$ cat src/rtl/dz_uart_tx.sv
// One DZ11 line transmitter: a holding register fed by the TDR scanner in front of a
// format-latching async serializer. dbg_state encodes IDLE=0, START=1, DATA=2, PARITY=3, STOP=4.
module dz_uart_tx #(
    parameter int OVERSAMPLE = 16
) (
    input  logic       clk,
    input  logic       rst,
    input  logic       clken,
    input  logic [1:0] txLEN,
    input  logic       txPENA,
    input  logic       txPODD,
    input  logic       txSTOP,
    input  logic       txBRK,
    input  logic       txLOAD,
    input  logic [7:0] txDATA,
    output logic       txEMPTY,
    output logic       txACTIVE,
    output logic       txd,
    output logic [2:0] dbg_state
);
    typedef enum logic [2:0] {
        S_IDLE   = 3'd0,
        S_START  = 3'd1,
        S_DATA   = 3'd2,
        S_PARITY = 3'd3,
        S_STOP   = 3'd4
    } state_t;

    localparam logic [5:0] TICK_LAST = 6'(OVERSAMPLE - 1);

    state_t     state_q, state_d;
    logic [5:0] tick_q, tick_d;
    logic [2:0] bit_q, bit_d;
    logic [7:0] hold_q, hold_d;
    logic       hold_full_q, hold_full_d;
    logic [7:0] sh_data_q, sh_data_d;
    logic [1:0] sh_len_q, sh_len_d;
    logic       sh_pena_q, sh_pena_d;
    logic       sh_podd_q, sh_podd_d;
    logic       sh_stop_q, sh_stop_d;

    logic       bit_end;
    logic       frame_end;
    logic       transfer;
    logic       line_bit;
    logic [7:0] len_mask;

    // Handshake: txLOAD is a one-clk pulse that is always accepted (it overwrites a full
    // holding register); txEMPTY tells the scanner the holding register is free.
    always_comb begin
        bit_end   = clken && (tick_q == TICK_LAST);
        len_mask  = 8'hFF >> (2'd3 - sh_len_q);
        frame_end = 1'b0;
        line_bit  = 1'b1;
        state_d   = state_q;
        tick_d    = tick_q;
        bit_d     = bit_q;

        if (clken) begin
            tick_d = bit_end ? 6'd0 : tick_q + 6'd1;
        end

        case (state_q)
            S_IDLE: begin
                tick_d = 6'd0;
                bit_d  = 3'd0;
            end
            S_START: begin
                line_bit = 1'b0;
                if (bit_end) begin
                    state_d = S_DATA;
                    bit_d   = 3'd0;
                end
            end
            S_DATA: begin
                line_bit = sh_data_q[bit_q];
                if (bit_end) begin
                    // Last data bit index is len-1 = 4 + txLEN.
                    if (bit_q == {1'b1, sh_len_q}) begin
                        state_d = sh_pena_q ? S_PARITY : S_STOP;
                        bit_d   = 3'd0;
                    end else begin
                        bit_d = bit_q + 3'd1;
                    end
                end
            end
            S_PARITY: begin
                line_bit = (^(sh_data_q & len_mask)) ^ sh_podd_q;
                if (bit_end) begin
                    state_d = S_STOP;
                    bit_d   = 3'd0;
                end
            end
            S_STOP: begin
                line_bit = 1'b1;
                if (bit_end) begin
                    if (bit_q[0] == sh_stop_q) begin
                        frame_end = 1'b1;
                        state_d   = S_IDLE;
                        bit_d     = 3'd0;
                    end else begin
                        bit_d = bit_q + 3'd1;
                    end
                end
            end
            default: begin
                state_d = S_IDLE;
                tick_d  = 6'd0;
                bit_d   = 3'd0;
            end
        endcase

        // A load on the same clk takes priority; the held char moves on the next chance.
        transfer = hold_full_q && !txLOAD && ((state_q == S_IDLE) || frame_end);
        if (transfer) begin
            state_d = S_START;
            tick_d  = 6'd0;
            bit_d   = 3'd0;
        end

        hold_d      = hold_q;
        hold_full_d = hold_full_q;
        if (txLOAD) begin
            hold_d      = txDATA;
            hold_full_d = 1'b1;
        end else if (transfer) begin
            hold_full_d = 1'b0;
        end

        sh_data_d = sh_data_q;
        sh_len_d  = sh_len_q;
        sh_pena_d = sh_pena_q;
        sh_podd_d = sh_podd_q;
        sh_stop_d = sh_stop_q;
        if (transfer) begin
            sh_data_d = hold_q;
            sh_len_d  = txLEN;
            sh_pena_d = txPENA;
            sh_podd_d = txPODD;
            sh_stop_d = txSTOP;
        end
    end

    always_ff @(posedge clk) begin
        if (rst) begin
            state_q     <= S_IDLE;
            tick_q      <= 6'd0;
            bit_q       <= 3'd0;
            hold_q      <= 8'd0;
            hold_full_q <= 1'b0;
            sh_data_q   <= 8'd0;
            sh_len_q    <= 2'd0;
            sh_pena_q   <= 1'b0;
            sh_podd_q   <= 1'b0;
            sh_stop_q   <= 1'b0;
        end else begin
            state_q     <= state_d;
            tick_q      <= tick_d;
            bit_q       <= bit_d;
            hold_q      <= hold_d;
            hold_full_q <= hold_full_d;
            sh_data_q   <= sh_data_d;
            sh_len_q    <= sh_len_d;
            sh_pena_q   <= sh_pena_d;
            sh_podd_q   <= sh_podd_d;
            sh_stop_q   <= sh_stop_d;
        end
    end

    // Reset forces mark immediately; break overrides the serializer without stopping it.
    assign txd       = rst ? 1'b1 : (txBRK ? 1'b0 : line_bit);
    assign txEMPTY   = !hold_full_q;
    assign txACTIVE  = (state_q != S_IDLE);
    assign dbg_state = state_q;

endmodule

$ cat config.mk
export PLATFORM = asap7
export DESIGN_NAME = dz_uart_tx
export DESIGN_NICKNAME = d
export VERILOG_FILES = /design/src/rtl/dz_uart_tx.sv
export SDC_FILE = /design/constraint.sdc
export NUM_CORES = 1
export LEC_CHECK = 0
export ABC_AREA = 1
export BUFFER_PORTS_ARGS = -buffer_cell BUFx4_ASAP7_75t_R
export CAP_MARGIN = 40
export CORE_MARGIN = 1
export CORE_UTILIZATION = 62
export CORNER = TC
export CTS_CLUSTER_SIZE = 24
export DETAILED_ROUTE_END_ITERATION = 16
export GPL_TIMING_DRIVEN = 1
export PLACE_DENSITY = 0.85
export REMOVE_ABC_BUFFERS = 1
export SYNTH_ARGS = -nofsm -noshare
export SYNTH_HDL_FRONTEND = slang
export SYNTH_SLANG_ARGS = --single-unit
$ cat constraint.sdc
# times in ps, capacitances in fF
create_clock -name clk -period 360 [get_ports clk]
set_input_delay 72 -clock clk [delete_from_list [all_inputs] [get_ports clk]]
set_output_delay 72 -clock clk [all_outputs]
set_load 2 [all_outputs]
# == Yosys cells after proc, flatten, opt, wreduce, memory -nomap -nowiden ==
# Cells that the tools add are included.
# totals
out_inout_bits,6
register_bits,34
elab_cells,84
# classes
add_sub_neg,3
muxes,26
bitwise_logic,4
shift,1
eq_ne,21
order_cmp,1
reduce_logical,17
# op_table
operator,count
$mux 3,12
$ne 3x3->1 const B,6
$pmux 3 s5,1
$ne 2x2->1 const B,7
$reduce_and 7->1,2
$mux 1,9
$pmux 3 s3,1
$and 8x8->8,1
$reduce_xor 8->1,1
$shr 8x2->8 const A,1
$add 6x1->6 const B,1
$eq 3x2->1 const B,2
$eq 6x4->1 const B,1
$mux 6,1
$lt 3x4->1 const B,1
$reduce_or 2->1,2
$reduce_or 4->1,1
$add 3x1->3 const B,1
$bmux 1 s3,1
$eq 3x1->1 const B,1
$eq 3x3->1,1
$eq 3x3->1 const B,1
$logic_and 1x1->1,3
$logic_not 3->1,1
12 further kinds,14

# == Depth between registers and ports, before layout ==
# Gate-level depths: netlist (run 1).
# logic_depth
depth_word,8
mapped_depth,10

# == Least setup slack after synthesis (run 1) ==
# Ideal clock, no wire load.
# synth_path
path_kind,register to output
start,register sh_len_q[1]
end,output port txd
arrival_time_ps,207.0
n_path_buf,1
path_slack_ps,81.0
path_stages_with_launch,10
cell_sequence,DFFHQNx1 BUFx2 AOI21x1 XOR2x2 INVx1 NOR2x1 OAI21x1 NAND2x1 AOI21x1 OAI21x1
# synth_via
elab_chain_len,8
# synth_rtl
item,line,text
"start, declared",37,"logic [1:0] sh_len_q, sh_len_d;"
"start signal, assigned",163,sh_len_q <= sh_len_d;
$sub 2x2->2,52,len_mask = 8'hFF >> (2'd3 - sh_len_q);
$shr 8x2->8,52,
$and 8x8->8,88,line_bit = (^(sh_data_q & len_mask)) ^ sh_podd_q;
$reduce_xor 8->1,88,
$xor 1x1->1,88,
$pmux 1 s3,63,case (state_q)
$mux 1 (2 in series),171,assign txd = rst ? 1'b1 : (txBRK ? 1'b0 : line_bit);
"end, declared",18,"output logic txd,"
# No other way between the ends.

# == Worst setup path in the final report (run 1) ==
# layout_path
start,register sh_len_q[0]
end,output port txd
# Same word-level chain as after synthesis.

==> impl_metrics.ini, run 1 <==
[cts]
clkSlewWorstSetupHoldPaths_ps = 34
clockBufferDepth = 2
cts_root_buf = BUFx2
cts_buffers = 5
clock_sinks = 34
cts_hold_buffers = 0
cts_tree = done
htree_levels = 2
clk_latency_ps = 52

[final_layout]
final_util_pct = 74.26
antenna_cells = 0
n_fill_cell = 255
areaGrowthSynthToFinish_pct = 14.87
finalNetCount = 278
layout-drive-gt1-share_pct = 38.70

[global_routing]
grt_max_degree = 21
grt_pass1_wl_um = 799
grt-ovfl-total = 0
grt_pass1_vias = 1909
track_usage_pct = 7.913

[setup_path]
worst-setup-path-type = flip-flop to output port
crit_path_end_kind = output port
rrSetupSlack_ps = 55
critPathArrivalTime_ps = 285
required_ps = 288
cp_max_fo = 5
critPathLaunchType = flip-flop

[sta]
hold_viol = 0
slew_headroom_pct = 56.51
setup_ws_ps = 2.523
fmax_mhz = 2797
fin_skew_ps = 5.028
period_needed_ps = 357.5
setup_viol = 0
grt_setup_unrepaired = yes
tightest_slew_ps = 139.2
fin_crit_sh_pct = 99.30
maxSlewViolCount = 0

[route]
drt_iter0_drc = 26
drc = 0
ant_nets = 0
routedWlPerCell_um = 1.457
wl_m3_um = 225
dr.pass1.iters = 3
route.m4.wl_um = 33
wl_m2_um = 174
vias = 1900
vias_per_cell = 6.109
routed_wl_um = 453

[worst_hold_path]
hold_class = input port to flip-flop

[synthesis]
synthTopCellsByCount = DFFHQNx1, AOI21x1, NAND2x1, NOR2x1, INVx1
syn_area_um2 = 30.40
ys_seq_area_share_pct = 32.61
syn_inst = 229
synthTopCellsByArea = DFFHQNx1, AOI21x1, XOR2x2, NAND2x1, NOR2x1
ys_types = 31
synthArstFlopShare_pct = 0
yosys.area.top_type = DFFHQNx1
synth-seq-cells = 34
syn_area_per_cell_um2 = 0.1327
ys.flop_type = DFFHQNx1
synthDominantCellAreaShare_pct = 32.61
yosysMostFrequentCell = DFFHQNx1
ys_warn_count = 1

[floorplan]
num_rows = 25
core-area_um2 = 47.02
initial_core_util_pct = 64.65
die_h_um = 9.002
ios = 24
die-area_um2 = 81.04
die_w_um = 9.002

[power_and_ir_drop]
powerDensity_nw_per_um2 = 6576
leakage_uw = 0.03269
irDropWorstVdd_uv = 1648

[placed_design]
dp_hpwl_um = 355.7
io_buffers = 23
dp_slack_ps = 47.67
gp_congestion = 0.5330

[job]
cap_violations = 0

[outcome]
status = complete, no violations
-- sequential cells by signal (all words and copies together), names as in the netlist, 2 cells and up --
register and flops:
tick_q 6, sh_data_q 8, dbg_state 3, bit_q 3
hold_q 8, sh_len_q 2
-- critical path, stage by stage, from the launching register on --
cell and delay [ps]:
DFFHQNx2 77, AOI21x1 28, XOR2x2 36, INVx2 9, NOR2x1 10, OAI21x1 14, NAND2x1 11, AOI21x1 14
OAI21x1 12, BUFx4f 23
-- path summary, 6_finish.rpt --
kind / end / start / depth (start not counted)
min reg2reg: sh_data_q[2]$_SDFFE_PP0P_ / hold_q[2]$_SDFFE_PP0P_ / 1
min: sh_pena_q$_SDFFE_PP0P_ / txPENA / 3
max reg2reg: tick_q[4]$_SDFFE_PP0P_ / dbg_state[2]$_SDFFE_PP0P_ / 8
max: txd / sh_len_q[0]$_SDFFE_PP0P_ / 9
-- where the power goes --
group / leakage [µW] / internal [µW] / switching [µW] / total, µW
Combinational: 0.0243 / 20.9 / 21.0 / 41.9
Clock: 0.000750 / 29.2 / 37.6 / 66.8
Sequential: 0.00760 / 116 / 4.56 / 121
-- through the flow --
step / cells / hold slack [ps] / TNS (ps) / instance area (µm²) / total power (µW)
5_1_grt: 311 / 40.60 / -10.14 / 34.92 / 235.9
4_1_cts: 308 / 42.33 / -1.720 / 34.64 / 230.0
3_5_place_dp: 295 / 54.02 / 0 / 33.46 / 166.4
2_1_floorplan: 219 / 51.55 / 0 / 29.39 / 155.8
6_report: 311 / 42.23 / 0 / 34.92 / 229.6
3_3_place_gp: 295 / 53.26 / 0 / 33.46 / 166.1
-- metal layers --
layer  share of wire (%)  track usage, %  vias to the layer above
M1                     -               -                      801
M2                    38           17.34                     1000
M3                    50           15.41                       76
M4                   7.3           2.813                       23
M5                   4.4           3.108                        0
M6                     0               0                        0
M7                     0               0                        -
-- what timing repair did --
item | in CTS | in global routing
setup buffers | 5 | 3
pin swaps | 2 | 4
setup endpoints to repair | 1 | 1
gates resized for setup | 2 | 1
-- area by class of cell --
type | instances | area, µm² | share of cell area, %
flip-flops and latches | 34 | 9.929 | 28.43
clock buffers | 8 | 0.7144 | 2.046
well taps | 50 | 1.458 | 4.175
multi-input cells | 159 | 18.09 | 51.82
inverters | 26 | 1.400 | 4.008
repair buffers | 34 | 3.324 | 9.520
-- cells in the final DEF (no fill, tap or decap), types with 3 or more instances in the layout --
master / Yosys / routed
AND2x2: 7 / 7
INVx3: 3 / 3
INVx1: 19 / 18
XOR2x2: 11 / 11
INVx2: 2 / 3
AND3x1: 4 / 4
XNOR2x2: 5 / 5
OA21x2: 4 / 4
NAND2x1: 20 / 20
NOR2x1: 20 / 20
NAND2x2: 4 / 4
BUFx3: 1 / 11
BUFx4: 0 / 22
NOR2x2: 8 / 8
NAND3x1: 5 / 5
OAI21x1: 14 / 14
DFFHQNx1: 34 / 33
AO21x1: 16 / 16
OA211x2: 8 / 8
BUFx4f: 0 / 4
BUFx2: 5 / 5
AOI21x1: 26 / 26
-- logic make-up (layout without fill, tap and decap cells) --
group,after synthesis,in the layout,synth area share [%]
AOI/OAI and AO/OA,70,70,25.42
xor gates and xnor gates,17,17,9.017
buffers and inverters,36,68,7.866
DFF,34,34,32.61
and+or+nand+nor,72,72,25.08
No activity file was read; power rests on OpenSTA's default activity.
==> run 2, diff against run 1 <==
--- a/config.mk
+++ b/config.mk
@@ -5,7 +5,6 @@
 export SDC_FILE = /design/constraint.sdc
 export NUM_CORES = 1
 export LEC_CHECK = 0
-export ABC_AREA = 1
 export BUFFER_PORTS_ARGS = -buffer_cell BUFx4_ASAP7_75t_R
 export CAP_MARGIN = 40
 export CORE_MARGIN = 1
==> run 2 against run 1 <==
- largest cell class unchanged
- via count grew 4.3%
- non-clock buffer count rose by 6
- the run now ends with negative setup slack unresolved
- area after synthesis shrank 6.3%
- combinational power grew to 4.6 times the previous value
- clock skew hardly changed
==> impl_metrics.ini, run 2 <==
[route]
drc = 0
routedWlPerCell_um = 1.543
ant_nets = 0
vias = 1981
routed_wl_um = 463
vias_per_cell = 6.603
drt_iter0_drc = 46
dr.pass1.iters = 2

[global_routing]
grt_max_degree = 26
grt-ovfl-total = 0
grt_pass1_vias = 1857
grt_pass1_wl_um = 792
track_usage_pct = 7.904

[final_layout]
finalNetCount = 269
n_fill_cell = 233
final-seq-area_um2 = 9.929
final_util_pct = 75.93
layout_commonest_cell = DFFHQNx1
antenna_cells = 0
final_cell_mix = DFFHQNx1, INVx1, NAND2x1, OA211x2, BUFx4
multi_input_area_um2 = 15.72
fin_area_um2 = 33.21
reg.largest.list = hold_q (8), sh_data_q (8), tick_q (6)
layout-drive-gt1-share_pct = 44.84
areaGrowthSynthToFinish_pct = 16.58

[setup_path]
rrSetupSlack_ps = 48
critPathLaunchType = flip-flop
rr_startpoint = dbg_state[0]$_SDFFE_PP0P_
cp_max_fo = 2
critPathArrivalTime_ps = 294
required_ps = 288
reg2regPathDepth = 7
timing.rr.end = sh_len_q[0]$_SDFFE_PP0P_
crit_path_end_kind = output port
worst-setup-path-type = flip-flop to output port

[placed_design]
io_buffers = 23
dp_hpwl_um = 331
dpl-instance-area_um2 = 31.61
gp_congestion = 0.5046

[sta]
hold_viol = 0
fin_crit_sh_pct = 101.5
slew_headroom_pct = 76.34
setup_viol = 1
grt_setup_unrepaired = yes
period_needed_ps = 365.6
tns_ps = -5.554
fmax_mhz = 2736
maxSlewViolCount = 0
setup_ws_ps = -5.554
fin_skew_ps = 4.984
tightest_slew_ps = 75.70

[synthesis]
synthArstFlopShare_pct = 0
yosysMostFrequentCell = DFFHQNx1
ys.flop_type = DFFHQNx1
syn_area_um2 = 28.49
ys_seq_area_share_pct = 34.80
synth-seq-cells = 34
ys_warn_count = 1
syn_inst = 219
syn_area_per_cell_um2 = 0.1301
ys_types = 32
synthTopCellsByCount = DFFHQNx1, INVx1, NAND2x1, OA211x2
synthTopCellsByArea = DFFHQNx1, OA211x2, NAND2x1, XNOR2x2, INVx1
synthDominantCellAreaShare_pct = 34.80
yosys.area.top_type = DFFHQNx1

[outcome]
status = finished, violations left
violations = negative setup slack

[worst_hold_path]
hold_path.startpoint = rst
holdPathStages = 2
holdPathEnd = dbg_state[0]$_SDFFE_PP0P_
hold_class = input port to flip-flop

[power_and_ir_drop]
p_total_uw = 411.4
leakage_uw = 0.03073
irDropWorstVdd_uv = 2589
powerDensity_nw_per_um2 = 12390

[cts]
clockBufferDepth = 2
clk_latency_ps = 52
cts_tree = done
cts_root_buf = BUFx2
htree_levels = 2
clkSlewWorstSetupHoldPaths_ps = 33
clock_sinks = 34
cts_buffers = 5

[job]
cap_violations = 0

[floorplan]
num_rows = 24
initial_core_util_pct = 65.13
core-area_um2 = 43.74
die_h_um = 8.778
die-area_um2 = 77.05
ios = 24
die_w_um = 8.778
run 2: changes by cell type after synthesis, sizes merged, moves of 8 or more:
cell / previous run / this run
OA211: 8 / 27
NOR2: 28 / 2
AO21: 16 / 3
OAI21: 14 / 4
AOI21: 26 / 2
INV: 26 / 34
run 2: cell families (layout without fill, tap and decap cells):
logic type | count (synthesis) | count (layout) | synth area share [%]
AOI/OAI and AO/OA | 53 | 53 | 23.59
buffers and inverters | 49 | 82 | 10.64
and+or+nand+nor | 69 | 69 | 23.08
xor gates and xnor gates | 14 | 14 | 7.881
DFF | 34 | 34 | 34.80
run 2: report_power, final:
part           switching, µW  total (µW)  leakage [µW]  internal (µW)
Sequential              13.4         147       0.00763            133
Clock                   37.1        70.6      0.000853           33.5
Combinational           91.6         194        0.0223            103
Total                    142         411        0.0307            269
run 2: worst max path at each step:
stage,startpoint,endpoint,slack [ps],cells after the start
final,sh_data_q[2]$_SDFFE_PP0P_,txd,-6,6
after global routing,sh_data_q[2]$_SDFFE_PP0P_,txd,-16,6
after CTS,sh_data_q[2]$_SDFFE_PP0P_,txd,-12,6
after detailed placement,sh_data_q[0]$_SDFFE_PP0P_,txd,33,6
after global placement,sh_data_q[0]$_SDFFE_PP0P_,txd,35,6
after floorplan,dbg_state[0]$_SDFFE_PP0P_,bit_q[2]$_SDFFE_PP0P_,27,6
run 2: layout make-up:
type	count	share of cell area (%)
inverter	34	4.609
sequential	34	29.89
clock buffer	8	2.283
timing repair buffer	40	11.68
multi-input combinational	136	47.32
tap	48	4.214
run 2: repair_timing:
action,4_1_cts,5_1_grt
gates resized for setup,3,1
hold buffers,0,0
setup buffers,6,1
endpoints found under the hold margin,0,0
endpoints found under the setup margin,1,1
pin swaps,6,2
run 2: routing by layer:
metal / wire, µm / track usage [%]
M2: 195 / 18.68
M3: 212 / 14.47
M4: 38 / 2.627
M5: 16 / 2.806
M6: 0 / 0
M7: 0 / 0
run 2: critical path, cell delays in order, from the launching register on:
cell and delay, ps:
DFFHQNx1 63, XNOR2x2 34, XNOR2x2 35, XNOR2x2 32, AND5x2 33, OA31x2 28, BUFx6f 17
run 2: stage by stage:
step | std cells | hold slack (ps) | setup slack [ps]
after floorplan | 204 | 63.51 | 27.26
after global placement | 285 | 66.29 | 34.83
after detailed placement | 285 | 67.77 | 32.72
after CTS | 299 | 29.14 | -12.34
after global routing | 300 | 28.42 | -15.86
final | 300 | 31.18 | -5.554
